===== src/rtl/rr_grant_sched_8_pkg.sv =====
// Shared types and constants for the 8-way round-robin grant scheduler.
package rr_grant_sched_8_pkg;
  localparam int N_REQ = 8;
  localparam int IDX_W = 3;

  typedef enum logic {
    IDLE = 1'b0,
    OWN  = 1'b1
  } state_e;
endpackage


===== src/rtl/rr_grant_sched_8_if.sv =====
// Requester/grant bundle between the requesting blocks (master) and the scheduler (slave).
interface rr_grant_sched_8_if;
  logic                                        en;
  logic [rr_grant_sched_8_pkg::N_REQ-1:0]      req;
  logic [rr_grant_sched_8_pkg::N_REQ-1:0]      gnt;
  logic [rr_grant_sched_8_pkg::IDX_W-1:0]      gnt_idx;
  logic                                        gnt_valid;
  logic [rr_grant_sched_8_pkg::IDX_W-1:0]      ptr;

  modport master (output en, req, input  gnt, gnt_idx, gnt_valid, ptr);
  modport slave  (input  en, req, output gnt, gnt_idx, gnt_valid, ptr);
endinterface


===== src/rtl/rr_grant_sched_8_dec.sv =====
// Index + enable to one-hot decoder; bit i set when i_idx == i and i_en.
module rr_idx_decoder
  import rr_grant_sched_8_pkg::*;
(
  input  logic [IDX_W-1:0] i_idx,
  input  logic             i_en,
  output logic [N_REQ-1:0] o_onehot
);
  always_comb begin
    o_onehot = '0;
    if (i_en) o_onehot[i_idx] = 1'b1;
  end
endmodule


===== src/rtl/rr_grant_sched_8.sv =====
// 8-requester round-robin scheduler: one owner at a time, held until release or
// hold-limit expiry, with atomic one-hot to one-hot handover.
module rr_grant_sched_8
  import rr_grant_sched_8_pkg::*;
#(
  parameter int MAX_HOLD = 16,
  parameter int CNT_W    = 5
) (
  input  logic                clk,
  input  logic                rst,
  rr_grant_sched_8_if.slave   bus
);
  state_e             r_state, w_state_nxt;
  logic [IDX_W-1:0]   r_idx, w_idx_nxt;
  logic [IDX_W-1:0]   r_ptr, w_ptr_nxt;
  logic [CNT_W-1:0]   r_cnt, w_cnt_nxt;

  logic [N_REQ-1:0]   w_sreq;
  logic [IDX_W-1:0]   w_cand;
  logic [IDX_W-1:0]   w_win;
  logic               w_found;
  logic               w_expire;

  // Owner is masked while OWN: harmless on release (its req is 0), needed on expiry.
  always_comb begin
    w_sreq  = bus.req;
    if (r_state == OWN) w_sreq[r_idx] = 1'b0;
    w_found = 1'b0;
    w_win   = '0;
    w_cand  = '0;
    for (int k = 0; k < N_REQ; k++) begin
      w_cand = r_ptr + IDX_W'(k);
      if (!w_found && w_sreq[w_cand]) begin
        w_found = 1'b1;
        w_win   = w_cand;
      end
    end
  end

  assign w_expire = (MAX_HOLD != 0) && (r_cnt == CNT_W'(MAX_HOLD));

  always_comb begin
    w_state_nxt = r_state;
    w_idx_nxt   = r_idx;
    w_ptr_nxt   = r_ptr;
    w_cnt_nxt   = r_cnt;
    unique case (r_state)
      IDLE: begin
        if (bus.en && w_found) begin
          w_state_nxt = OWN;
          w_idx_nxt   = w_win;
          w_ptr_nxt   = w_win + 1'b1;
          w_cnt_nxt   = CNT_W'(1);
        end
      end
      OWN: begin
        if (!bus.req[r_idx] || w_expire) begin
          if (bus.en && w_found) begin
            w_idx_nxt = w_win;
            w_ptr_nxt = w_win + 1'b1;
            w_cnt_nxt = CNT_W'(1);
          end else if (!bus.req[r_idx]) begin
            w_state_nxt = IDLE;
          end else if (bus.en) begin
            // Expiry with nobody waiting: re-grant the same owner.
            w_ptr_nxt = r_idx + 1'b1;
            w_cnt_nxt = CNT_W'(1);
          end
        end else if (r_cnt != '1) begin
          w_cnt_nxt = r_cnt + 1'b1;
        end
      end
      default: w_state_nxt = IDLE;
    endcase
  end

  always_ff @(posedge clk) begin
    if (rst) begin
      r_state <= IDLE;
      r_idx   <= '0;
      r_ptr   <= '0;
      r_cnt   <= '0;
    end else begin
      r_state <= w_state_nxt;
      r_idx   <= w_idx_nxt;
      r_ptr   <= w_ptr_nxt;
      r_cnt   <= w_cnt_nxt;
    end
  end

  assign bus.gnt_idx   = r_idx;
  assign bus.gnt_valid = (r_state == OWN);
  assign bus.ptr       = r_ptr;

  rr_idx_decoder u_dec (
    .i_idx    (r_idx),
    .i_en     (r_state == OWN),
    .o_onehot (bus.gnt)
  );
endmodule

===== src/flat_wrapper.sv =====
// flat-port wrapper written by rule: the top's interface ports become plain ports
module rr_grant_sched_8_flat import rr_grant_sched_8_pkg::*;
#(
  parameter int MAX_HOLD = 16,
  parameter int CNT_W    = 5
)
  (clk, rst, bus_en, bus_req, bus_gnt, bus_gnt_idx, bus_gnt_valid, bus_ptr);
  rr_grant_sched_8_if bus_i ();
  input  logic clk;
  input  logic rst;
  input wire logic [$bits(bus_i.en)-1:0] bus_en;
  input wire logic [$bits(bus_i.req)-1:0] bus_req;
  output wire logic [$bits(bus_i.gnt)-1:0] bus_gnt;
  output wire logic [$bits(bus_i.gnt_idx)-1:0] bus_gnt_idx;
  output wire logic [$bits(bus_i.gnt_valid)-1:0] bus_gnt_valid;
  output wire logic [$bits(bus_i.ptr)-1:0] bus_ptr;
  assign bus_i.en = bus_en;
  assign bus_i.req = bus_req;
  assign bus_gnt = bus_i.gnt;
  assign bus_gnt_idx = bus_i.gnt_idx;
  assign bus_gnt_valid = bus_i.gnt_valid;
  assign bus_ptr = bus_i.ptr;
  rr_grant_sched_8 #(.MAX_HOLD(MAX_HOLD), .CNT_W(CNT_W)) u_core (.clk(clk), .rst(rst), .bus(bus_i));
endmodule

===== config.mk =====
export PLATFORM = asap7
export DESIGN_NAME = rr_grant_sched_8_flat
export DESIGN_NICKNAME = d
export VERILOG_FILES = /design/src/rtl/rr_grant_sched_8_pkg.sv /design/src/rtl/rr_grant_sched_8_if.sv /design/src/rtl/rr_grant_sched_8_dec.sv /design/src/rtl/rr_grant_sched_8.sv /design/src/flat_wrapper.sv
export SDC_FILE = /design/constraint.sdc
export NUM_CORES = 1
export LEC_CHECK = 0
export ABC_AREA = 1
export CAP_MARGIN = 20
export CORE_MARGIN = 1
export CORE_UTILIZATION = 59
export CORNER = BC
export CTS_BUF_LIST = BUFx2_ASAP7_75t_R
export CTS_CLUSTER_DIAMETER = 5
export DETAILED_ROUTE_END_ITERATION = 12
export DONT_BUFFER_PORTS = 1
export PLACE_DENSITY = 0.83
export SYNTH_ARGS = -nofsm -noshare
export SYNTH_HDL_FRONTEND = slang
export SYNTH_SLANG_ARGS = --single-unit

===== constraint.sdc =====
# times in ps, capacitances in fF
create_clock -name clk -period 320 [get_ports clk]
set_input_delay 64 -clock clk [delete_from_list [all_inputs] [get_ports clk]]
set_output_delay 64 -clock clk [all_outputs]
set_load 2 [all_outputs]

==> summary.md, run 1 <==
| Metric | Value |
|---|---|
| Core Region | approximately 59 um^2 |
| Hold Buf Count CTS | 0 |
| Number of top-level pins | 26 |
| Largest net degree at the start of global routing | 20 |
| WL final | about 700 um |
| Hold WC Path Type | in2reg |
| Detail-routed via count per cell | about 6.6 |
| VDD IR max | 8.37 mV |
| Share of post-route cells with drive strength above 1 | 0.305 |
| Vias | 2814 |
| Pwr/cell area | 30600 nW/um^2 |
| Clk slew on worst S/H paths | 18 ps |
| Setup repair after global routing missed its margin | yes |
| CTS tree | built |
| Syn_area_per_cell | around 0.11 um^2 |
| Starting Density | 0.617 |
| Fin cells | about 430 |
| Simple-Gate Fraction of Synth Area | 0.417 |
| Complex-gate fraction of the synthesized area | 0.326 |
| Critical R2R Launch | u_core.bus.gnt_idx[2] |
| Overall routing resource usage | 0.0880 |
| Hold_ws | between 20 and 25 ps |
| CP arrival | ~340 ps |
| Final Wtd Congestion | a little under 0.6 |
| First-pass GRT wire length | 1130 um |
| CP Data Required Time | 345 ps |
| Crit path max fanout | 5 |
| Period utilization | 0.976 |
| Layout area overhead | 13.4% |
| Final setup fails | 0 |
| XOR/XNOR Fraction of Synth Area | 0.0354 |
| Largest family of logic cells by synthesized area | simple AND/OR/NAND/NOR gates |
| Max_slew headroom | 0.806 |
| CTS root buffer | BUFx2 |
| Outcome | completed |
| Library cells used by synthesis | 33 |
| Adder-Cell Fraction of Synth Area | 0 |
| Crit path time final | roughly 310 ps |
| FP Rows | 28 |
| # port buffers | 0 |
| Sequential fraction of the synthesis area | 0.0965 |
| Ys flop type | DFFHQNx1 |
| Vias in the first global route | around 2500 |
| Layout Nets | around 380 |
| Hold path start | rst |
| Hpwl dp | 604 um |
| Avg WL per Cell | roughly 1.6 um |
| Synthesized instance count | ~330 |
| CTS Buf Count | 3 |
| Crit. End Element | register |
| Total grt overflow | 0 |
| Max Fclk | roughly 3200 MHz |
| Total power | roughly 1300 uW |
| Chip height | ~9.8 um |
| Crit. Startpoint | u_core.bus.gnt_idx[2] |
| Die area | about 97 um^2 |
| Die width | about 9.8 um |
| Async set-reset flop share out of synthesis | 0 |
| Antenna-violating nets left | 0 |
| #FFs+latches synth | 12 |
| Area of the mapped netlist | between 30 and 40 um^2 |
| Hold Vio Cnt, Final | 0 |
| Total of max-cap violations | 0 |
| Drt pass-1 iters | 4 |
| Skew final | ~2.0 ps |
| ANT cells | 0 |
| Clock Sinks | 12 |
| DRT iter0 DRCs | 27 |
| YS warnings | 1 |
| Worst setup path class | reg2reg |
| Type of origin of the critical path | register |
| Max Transition Viols Final | 0 |
| P_leak | 0.0266 uW |
| CTS H-Tree Depth | 1 |
| Clock Tree Buf Depth | 2 |
| Syn nets | between 300 and 400 |
| Clk Latency, worst-skew pair | ~31 ps |
| Drc violations | 0 |
| Inst Count DP | 410 |
| Slew @ Worst Pin | approximately 62 ps |
-- state kept, by name (all words and copies together) (netlist names) --
name / count
u_core.r_cnt: 5
u_core.bus.gnt_idx: 3
u_core.bus.ptr: 3
u_core.bus.gnt_valid: 1
-- cell type report --
cell class / count / area, um^2
Clock buffer: 3 / 0.219
Multi-Input combinational cell: 256 / 28.4
Sequential cell: 12 / 3.50
Clock inverter: 1 / 0.0583
Inverter: 51 / 2.74
Fill cell: 309 / 17.7
Tap cell: 56 / 1.63
Timing Repair Buffer: 47 / 4.58
-- per-layer routing --
metal / vias up / GRT usage / wire length (um)
M4: 21 / 0.00916 / 63
M5: 0 / 0.0252 / 22
M1: 1144 / - / -
M2: 1498 / 0.209 / 259
M3: 151 / 0.179 / 355
M7: - / 0 / 0
M6: 0 / 0 / 0
-- worst max-delay path: stages, from the launching register on --
cell and delay [ps]:
DFFHQNx1 42, BUFx6f 21, INVx8 8, NOR2x2 12, AOI21x1 18, NAND2x1 12, AO21x2 23, AOI21x1 13
NOR2x2 13, NAND3x2 19, NOR3x2 17, NAND3x1 15, BUFx3 19, NOR2x1 11, NOR2x1 14, XOR2x2 27
NAND2x1 7, AOI21x1 8
-- stage by stage --
stage / setup TNS [ps] / cell area [um^2] / utilization / setup WS [ps]
after detailed placement: -5.62 / 39.6 / 0.674 / -1.42
after global placement: 0 / 39.6 / 0.674 / 2.27
final: 0 / 41.1 / 0.699 / 7.72
after CTS: 0 / 39.9 / 0.679 / 3.56
after floorplan: 0 / 36.3 / - / 4.89
after global routing: -1.99 / 41.1 / 0.699 / -1.99
-- worst paths after layout --
check,slack [ps],end,cells past startpoint
worst max-delay path,8,u_core.bus.ptr[1],17
worst min-delay path,24,u_core.r_cnt[2],1
worst max register to register,8,u_core.bus.ptr[1],17
worst min register to register,50,u_core.r_cnt[1],3
-- cell families (layout without fill, tap and decap cells) --
group | after synthesis | count (layout)
compound gates | 104 | 104
xor+xnor | 8 | 8
buf+inv | 65 | 102
flops | 12 | 12
simple gates | 144 | 144
-- where the power goes --
part | switching, uW | internal, uW
registers | 14.1 | 79.9
logic | 674 | 456
clock network | 20.8 | 13.6
-- synthesized netlist by cell type, types with 2 or more instances --
| master | number | area (um^2) |
|---|---|---|
| OAI21x1 | 34 | 3.97 |
| AO21x1 | 9 | 0.787 |
| NOR2x1 | 28 | 2.45 |
| DFFHQNx1 | 12 | 3.50 |
| BUFx2 | 2 | 0.146 |
| NAND3x1 | 10 | 1.60 |
| INVx3 | 3 | 0.219 |
| OA21x2 | 7 | 0.714 |
| INVx8 | 3 | 0.437 |
| XOR2x2 | 7 | 1.12 |
| NAND2x1 | 62 | 5.42 |
| NOR3x1 | 6 | 0.962 |
| OR3x1 | 3 | 0.262 |
| NOR2x2 | 9 | 1.31 |
| NAND2x2 | 6 | 0.875 |
| AND3x1 | 4 | 0.350 |
| AND2x2 | 12 | 1.05 |
| BUFx6f | 5 | 0.729 |
| INVx1 | 41 | 1.79 |
| BUFx3 | 5 | 0.437 |
| AOI21x1 | 47 | 5.48 |
| AO22x1 | 3 | 0.394 |
| INVx2 | 3 | 0.175 |
| OA211x2 | 3 | 0.350 |
-- layout by cell type, fill, tap and decap left out, drive strengths merged --
cell	synthesis	layout
AND2	13	13
AND3	4	4
AO21	9	9
AO22	3	3
AO221	1	1
AOI21	47	47
BUF	14	50
DFFHQN	12	12
INV	51	52
NAND2	68	68
NAND3	11	11
NOR2	37	37
NOR3	7	7
OA21	7	7
OA211	3	3
OAI21	34	34
OR3	3	3
OR4	1	1
XNOR2	1	1
XOR2	7	7
-- what timing repair did --
item,4_1_cts,5_1_grt
setup buffers,0,12
setup endpoints to repair,0,8
gates resized for setup,0,4
Note: power is estimated with default switching activity, not from simulation.
==> run 2, diff against run 1 <==
--- a/config.mk
+++ b/config.mk
@@ -17,4 +17,6 @@
 export PLACE_DENSITY = 0.83
 export SYNTH_ARGS = -nofsm -noshare
 export SYNTH_HDL_FRONTEND = slang
+export SYNTH_HIERARCHICAL = 1
+export SYNTH_MINIMUM_KEEP_SIZE = 0
 export SYNTH_SLANG_ARGS = --single-unit
==> summary.md, run 2 <==
| Metric | Value |
|---|---|
| Outcome | finished with violations (was completed) |
| Failing checks | setup timing |
| Ys flop type | DFFHQNx1 (unchanged) |
| Setup repair after global routing missed its margin | yes (unchanged) |
| Critical R2R Launch | u_core/bus.ptr[0] (was u_core.bus.gnt_idx[2]) |
| Total power | 1510 uW (was 1260 uW) |
| Commonest non-fill, non-tap cells in the layout | NAND2x1, NOR2x1, AOI21x1 (was NAND2x1, AOI21x1, INVx1) |
| Starting Density | 0.605 (was 0.617) |
| R2R cell count | 17 (unchanged) |
| Clock Sinks | 12 (unchanged) |
| Commonest non-fill, non-tap cell in the layout | NAND2x1 (unchanged) |
| Total of max-cap violations | 0 (unchanged) |
| DRT iter0 DRCs | 35 (was 27) |
| Total grt overflow | 0 (unchanged) |
| Drt pass-1 iters | 3 (was 4) |
| Type of origin of the critical path | register (unchanged) |
| Crit path max fanout | 19 (was 5) |
| CTS Buf Count | 3 (unchanged) |
| Clk Latency, worst-skew pair | 32 ps (was 31 ps) |
| Max Transition Viols Final | 0 (unchanged) |
| Async set-reset flop share out of synthesis | 0 (unchanged) |
| Critical Path, Cell by Cell | BUFx12f > NOR2x1 > XOR2x2 > INVx1 > OAI21x1 > NAND2x1 > NOR2x2 > NAND3x2 > BUFx3 > AOI21x1 > NOR2x1 > NOR2x1 > NAND2x1 > NOR2x1 > XOR2x2 > NAND2x1 > AOI21x1 (was BUFx6f > INVx8 > NOR2x2 > AOI21x1 > NAND2x1 > AO21x2 > AOI21x1 > NOR2x2 > NAND3x2 > NOR3x2 > NAND3x1 > BUFx3 > NOR2x1 > NOR2x1 > XOR2x2 > NAND2x1 > AOI21x1) |
| Synth top area cells | NAND2x1, AOI21x1, NOR2x1, DFFHQNx1, OAI21x1 (was AOI21x1, NAND2x1, OAI21x1, DFFHQNx1, NOR2x1) |
| #FFs+latches synth | 12 (unchanged) |
| Crit. Startpoint | u_core/bus.ptr[0] (was u_core.bus.gnt_idx[2]) |
| Synthesized instance count | 347 (was 333) |
| Max FFs per register | 5 (unchanged) |
| R2r setup slk | -5 ps (was 8 ps) |
| CTS H-Tree Depth | 1 (unchanged) |
| ANT cells | 0 (unchanged) |
| Core Region | 61.7 um^2 (was 58.8 um^2) |
| CTS tree | built (unchanged) |
| P_leak | 0.0259 uW (was 0.0266 uW) |
| Die width | 9.96 um (was 9.84 um) |
| Worst hold path cell count | 2 (was 1) |
| Clock Tree Buf Depth | 2 (unchanged) |
| DR WL M4 | 67 um (was 63 um) |
| Number of top-level pins | 26 (unchanged) |
| Chip height | 9.96 um (was 9.84 um) |
| Crit. End Element | register (unchanged) |
| Vias in the first global route | 2628 (was 2506) |
| Post-route cell area | 41.0 um^2 (was 41.1 um^2) |
| YS warnings | 34 (was 1) |
| Hold path start | rst (unchanged) |
| Share of post-route cells with drive strength above 1 | 0.294 (was 0.305) |
| Max Fclk | 3080 MHz (was 3200 MHz) |
| Final Wtd Congestion | 0.558 (was 0.585) |
| Antenna-violating nets left | 0 (unchanged) |
| DP Area | 39.8 um^2 (was 39.6 um^2) |
| Hpwl dp | 625 um (was 604 um) |
| Hold Vio Cnt, Final | 0 (unchanged) |
| Place WS | -3.13 ps (was -1.42 ps) |
| Max_slew headroom | 0.817 (was 0.806) |
| Crit path largest cell delay | 54 ps (was 42 ps) |
| WL final | 730 um (was 700 um) |
| Final setup fails | 3 (was 0) |
| Hold Buf Count CTS | 0 (unchanged) |
| Syn nets | 358 (was 344) |
| Hold WC Path Type | in2reg (unchanged) |
| Worst setup path class | reg2reg (unchanged) |
| Clk slew on worst S/H paths | 19 ps (was 18 ps) |
| Wire length on M2 | 263 um (was 259 um) |
| Area of the mapped netlist | 37.4 um^2 (was 36.3 um^2) |
| Final worst slack | -4.97 ps (was 7.72 ps) |
| # port buffers | 0 (unchanged) |
| FP Rows | 29 (was 28) |
| Crit path time final | 325 ps (was 312 ps) |
| CP Data Required Time | 345 ps (about the same) |
| Most frequent cell after synthesis | NAND2x1 (unchanged) |
| Slew @ Worst Pin | 58.4 ps (was 62.0 ps) |
| Overall routing resource usage | 0.0914 (was 0.0880) |
| WL M3 | 382 um (was 355 um) |
| CP arrival | 350 ps (was 337 ps) |
| First-pass GRT wire length | 1180 um (was 1130 um) |
| Layout area overhead | 9.64% (was 13.4%) |
| Largest net degree at the start of global routing | 20 (unchanged) |
| Drc violations | 0 (unchanged) |
| CTS root buffer | BUFx2 (unchanged) |
| Detail-routed via count per cell | 6.67 (was 6.61) |
| Largest Register | u_core/r_cnt (was u_core.r_cnt) |
| Layout Nets | 383 (was 382) |
| Vias | 2861 (was 2814) |
| Syn_area_per_cell | 0.108 um^2 (was 0.109 um^2) |
| Pwr/cell area | 36900 nW/um^2 (was 30600 nW/um^2) |
| Sequential fraction of the synthesis area | 0.0936 (was 0.0965) |
| VDD IR max | 7.23 mV (was 8.37 mV) |
| Synth top area share | 0.155 (was 0.151) |
| Largest area contributor in the netlist | NAND2x1 (was AOI21x1) |
| Most used cell, CP | NOR2x1 (was AOI21x1) |
| Library cells used by synthesis | 34 (was 33) |
| Avg WL per Cell | 1.70 um (was 1.64 um) |
| Period utilization | 1.02 (was 0.976) |
| Die area | 99.2 um^2 (was 96.8 um^2) |
| Slowest cell on the critical path | DFFHQNx2 (was DFFHQNx1) |
| Hold_ws | 35.2 ps (was 24.0 ps) |
| Skew final | 2.60 ps (was 2.04 ps) |
| Top cells by count, synth | NAND2x1, NOR2x1, AOI21x1 (was NAND2x1, AOI21x1, INVx1) |
-- run 2: what timing repair did --
item                                    CTS  global route
endpoints found under the setup margin    3             7
pin swaps                                 0            16
setup buffers                             0             7
hold endpoints to repair                  0             0
resized for setup                         2             2
-- run 2: cell type report --
cell class,instances,area [um^2]
Multi-Input combinational cell,272,29.5
Inverter,51,2.73
Clock buffer,3,0.219
Fill cell,318,20.8
Sequential cell,12,3.53
Tap cell,58,1.69
Clock inverter,1,0.0583
Timing Repair Buffer,32,3.27
-- run 2: through the flow --
step	instances	utilization	setup TNS, ps
after global placement	418	0.645	-2.09
final	429	0.664	-8.89
after detailed placement	418	0.645	-8.56
after floorplan	347	-	0
after CTS	422	0.651	-0.864
after global routing	429	0.664	-61.1
-- run 2: worst max-delay path, delay by kind of cell (launching register included) --
kind                   cells  cell delay (ps)
flip-flops                 1               54
AND/OR/NAND/NOR            9              117
AO/OA/AOI/OAI              3               30
XOR/XNOR                   2               54
buffers and inverters      3               53
-- run 2: power breakdown --
group          switching [uW]  internal, uW  leakage (uW)  total [uW]
logic                     863           508        0.0238        1370
clock network            22.6          13.7      0.000163        36.3
registers                19.3          85.0       0.00202         104
total                     905           607        0.0259        1510
-- run 2: worst paths after layout --
kind                                     endpoint
worst max-delay path            u_core/bus.ptr[1]
worst min-delay path              u_core/r_cnt[3]
worst max register to register  u_core/bus.ptr[1]
worst min register to register    u_core/r_cnt[3]
-- run 2: cells by family after synthesis --
kind of cell    share of synthesized area
simple gates                        0.453
compound gates                      0.309
flops                              0.0936
xor+xnor                           0.0258
buf+inv                             0.119
-- run 2: routing by layer --
layer / track usage / part of all wire
M7: 0 / 0
M6: 0 / 0
M5: 0.0129 / 0.023
M4: 0.0252 / 0.092
M3: 0.195 / 0.52
M2: 0.203 / 0.36
==> run 3, diff against run 2 <==
--- a/config.mk
+++ b/config.mk
@@ -5,7 +5,6 @@
 export SDC_FILE = /design/constraint.sdc
 export NUM_CORES = 1
 export LEC_CHECK = 0
-export ABC_AREA = 1
 export CAP_MARGIN = 20
 export CORE_MARGIN = 1
 export CORE_UTILIZATION = 59
==> summary.md, run 3 <==
| Metric | Value |
|---|---|
| Top cells by count, synth | AND2x2, INVx1, NAND2x1 (was NAND2x1, NOR2x1, AOI21x1) |
| Synthesized instance count | 250 (was 347) |
| Final Wtd Congestion | 0.575 (was 0.558) |
| Synth top area share | 0.124 (was 0.155) |
| Switching part of the total | 0.469 (was 0.599) |
| CTS H-Tree Depth | 1 (unchanged) |
| Core Region | 46.3 um^2 (was 61.7 um^2) |
| Die width | 8.91 um (was 9.96 um) |
| Most frequent cell after synthesis | AND2x2 (was NAND2x1) |
| DRT iter0 DRCs | 77 (was 35) |
| Library cells used by synthesis | 44 (was 34) |
| Hold_ws | 25.4 ps (was 35.2 ps) |
| Total of max-cap violations | 0 (unchanged) |
| Max Fclk | 3040 MHz (was 3080 MHz) |
| Final setup fails | 7 (was 3) |
| Drt pass-1 iters | 4 (was 3) |
| CP Data Required Time | 344 ps (was 345 ps) |
| Layout area overhead | 28.7% (was 9.64%) |
| Setup repair after global routing missed its margin | yes (unchanged) |
| Seq pwr share | 0.084 (was 0.069) |
| Clock Sinks | 12 (unchanged) |
| Detail-routed via count per cell | 8.12 (was 6.67) |
| Crit path max fanout | 7 (was 19) |
| Crit path time final | 329 ps (was 325 ps) |
| Crit path largest cell delay | 44 ps (was 54 ps) |
| Setup_tns | -36.9 ps (was -8.89 ps) |
| Total grt overflow | 0 (unchanged) |
| Chip height | 8.91 um (was 9.96 um) |
| Layout Nets | 330 (was 383) |
| Vias in the first global route | 2564 (was 2628) |
| Fin cells | 368 (was 429) |
| Top delay family on crit path | simple AND/OR/NAND/NOR gates (unchanged) |
| ANT cells | 0 (unchanged) |
| Starting Density | 0.609 (was 0.605) |
| Clock Tree Buf Depth | 2 (unchanged) |
| FP Rows | 25 (was 29) |
| Die area | 79.4 um^2 (was 99.2 um^2) |
| Adder-Cell Fraction of Synth Area | 0 (unchanged) |
| CTS tree | built (unchanged) |
| Type of origin of the critical path | register (unchanged) |
| Largest area contributor in the netlist | DFFHQNx1 (was NAND2x1) |
| CTS root buffer | BUFx2 (unchanged) |
| Complex-gate fraction of the synthesized area | 0.405 (was 0.309) |
| #FFs+latches synth | 12 (unchanged) |
| Inst Count DP | 348 (was 418) |
| First-pass GRT wire length | 1230 um (was 1180 um) |
| Avg WL per Cell | 2.15 um (was 1.70 um) |
| Failing checks | setup timing (unchanged) |
| Hpwl dp | 563 um (was 625 um) |
| Commonest non-fill, non-tap cell in the layout | BUFx3 (was NAND2x1) |
| Hold WC Path Type | in2reg (unchanged) |
| Cell Int Power | 693 uW (was 607 uW) |
| Largest net degree at the start of global routing | 20 (unchanged) |
| CP arrival | 352 ps (was 350 ps) |
| Worst setup path class | reg2reg (unchanged) |
| VDD IR max | 8.34 mV (was 7.23 mV) |
| Hold path start | rst (unchanged) |
| Max_slew headroom | 0.734 (was 0.817) |
| Ys flop type | DFFHQNx1 (unchanged) |
| Comb power frac | 0.888 (was 0.907) |
| Slowest cell on the critical path | DFFHQNx1 (was DFFHQNx2) |
| Syn nets | 261 (was 358) |
| Max Transition Viols Final | 0 (unchanged) |
| Clk Latency, worst-skew pair | 30 ps (was 32 ps) |
| Syn_area_per_cell | 0.113 um^2 (was 0.108 um^2) |
| Clk slew on worst S/H paths | 17 ps (was 19 ps) |
| Sequential fraction of the synthesis area | 0.124 (was 0.0936) |
| WP buf/inv | 2 (was 3) |
| Share of post-route cells with drive strength above 1 | 0.535 (was 0.294) |
| Final worst slack | -8.56 ps (was -4.97 ps) |
| R2r setup slk | -9 ps (was -5 ps) |
| Critical R2R Launch | u_core/bus.gnt_idx[0] (was u_core/bus.ptr[0]) |
| YS warnings | 34 (unchanged) |
| Antenna-violating nets left | 0 (unchanged) |
| Vias | 2989 (was 2861) |
| Outcome | finished with violations (unchanged) |
| Worst hold path cell count | 1 (was 2) |
| Clock share of power | 0.028 (was 0.024) |
| Synth top area cells | DFFHQNx1, AND2x2, OA211x2, NAND2x1, AO32x1 (was NAND2x1, AOI21x1, NOR2x1, DFFHQNx1, OAI21x1) |
| Async set-reset flop share out of synthesis | 0 (unchanged) |
| Largest Register | u_core/r_cnt (unchanged) |
| Overall routing resource usage | 0.121 (was 0.0914) |
| P_leak | 0.0249 uW (was 0.0259 uW) |
| Pwr/cell area | 36000 nW/um^2 (was 36900 nW/um^2) |
| CTS Buf Count | 3 (unchanged) |
| Crit. End Element | register (unchanged) |
| XOR/XNOR Fraction of Synth Area | 0.0228 (was 0.0258) |
| # port buffers | 0 (unchanged) |
| WL final | 792 um (was 730 um) |
| Capturing point of the worst reg2reg path | u_core/r_cnt[2] (was u_core/bus.ptr[1]) |
| Slew @ Worst Pin | 85.1 ps (was 58.4 ps) |
| Skew final | 1.54 ps (was 2.60 ps) |
| Switching power | 611 uW (was 905 uW) |
| R2R cell count | 12 (was 17) |
| Number of top-level pins | 26 (unchanged) |
| Period utilization | 1.03 (was 1.02) |
| Worst Hold End | u_core/r_cnt[1] (was u_core/r_cnt[3]) |
| Drc violations | 0 (unchanged) |
| Max FFs per register | 5 (unchanged) |
| Largest family of logic cells by synthesized area | compound AO/OA/AOI/OAI gates (was simple AND/OR/NAND/NOR gates) |
| Area of the mapped netlist | 28.2 um^2 (was 37.4 um^2) |
| Commonest non-fill, non-tap cells in the layout | BUFx3, AND2x2, INVx1 (was NAND2x1, NOR2x1, AOI21x1) |
| Critical Path, Cell by Cell | BUFx6f > OR2x2 > OR3x1 > AO32x1 > AO32x1 > OR4x1 > OR4x2 > OAI21x1 > BUFx6f > AO21x2 > OR2x2 > AO221x2 (was BUFx12f > NOR2x1 > XOR2x2 > INVx1 > OAI21x1 > NAND2x1 > NOR2x2 > NAND3x2 > BUFx3 > AOI21x1 > NOR2x1 > NOR2x1 > NAND2x1 > NOR2x1 > XOR2x2 > NAND2x1 > AOI21x1) |
| Hold Vio Cnt, Final | 0 (unchanged) |
| Simple-Gate Fraction of Synth Area | 0.353 (was 0.453) |
==> run 3: changes by cell type after synthesis, moves of 15 or more <==
cell,delta
NOR2x1,-29
AOI21x1,-34
OAI21x1,-21
INVx1,-19
NAND2x1,-48
OA211x2,+15
==> run 3: how the worst max path moves through the flow <==
| stage | from | endpoint | slack [ps] | depth (start not counted) |
|---|---|---|---|---|
| 2_1_floorplan | u_core/bus.gnt_idx[0] | u_core/r_cnt[2] | -10 | 12 |
| 3_3_place_gp | u_core/bus.gnt_valid | u_core/r_cnt[2] | -7 | 12 |
| 3_5_place_dp | u_core/bus.gnt_idx[1] | u_core/bus.gnt_idx[2] | -11 | 11 |
| 4_1_cts | u_core/bus.gnt_idx[2] | u_core/r_cnt[2] | -0.9 | 12 |
| 5_1_grt | u_core/bus.gnt_idx[2] | u_core/r_cnt[2] | -13 | 12 |
| 6_report | u_core/bus.gnt_idx[0] | u_core/r_cnt[2] | -9 | 12 |
==> run 3: cell type report <==
class	instances	area [um^2]
Clock buffer	4	0.292
Tap cell	50	1.46
Fill cell	205	10.0
Inverter	25	1.37
Multi-Input combinational cell	199	22.3
Sequential cell	12	3.54
Timing Repair Buffer	78	7.33
==> run 3: layer usage <==
metal	wire length [um]	share of wire	track usage	up-vias
M7	0	0	0	-
M6	0	0	0	0
M5	35	0.044	0.0346	0
M4	101	0.13	0.0241	52
M3	413	0.52	0.271	313
M2	242	0.31	0.250	1544
M1	-	-	-	1080
==> run 3: timing repair <==
action | CTS | global route
resized for setup | 6 | 2
endpoints found under the setup margin | 4 | 9
setup buffers | 12 | 3
cloned | 1 | 0
hold endpoints to repair | 0 | 0
hold buffers | 0 | 0
pin swaps | 12 | 5
==> run 3: cell families after synthesis <==
kind of cell / count (synthesis)
xor+xnor: 4
simple gates: 107
buf+inv: 39
compound gates: 88
flops: 12
==> run 3: power by group through the flow <==
stage               sequential, uW  combinational (uW)  clock, uW
global placement               109                1050          0
floorplan                      103                 811          0
detailed placement             110                1060          0
CTS                            109                1120       36.0
finish                         109                1160       36.2
global route                   110                1190       37.8
==> run 3: per-stage QoR <==
step	area, um^2	power, uW	setup slack, ps	util
after global placement	34.1	1160	-7.26	0.737
final	36.3	1300	-8.56	0.783
after global routing	36.3	1340	-13.0	0.783
after floorplan	28.2	914	-9.66	-
after CTS	35.9	1260	-0.905	0.775
after detailed placement	34.1	1170	-10.6	0.737
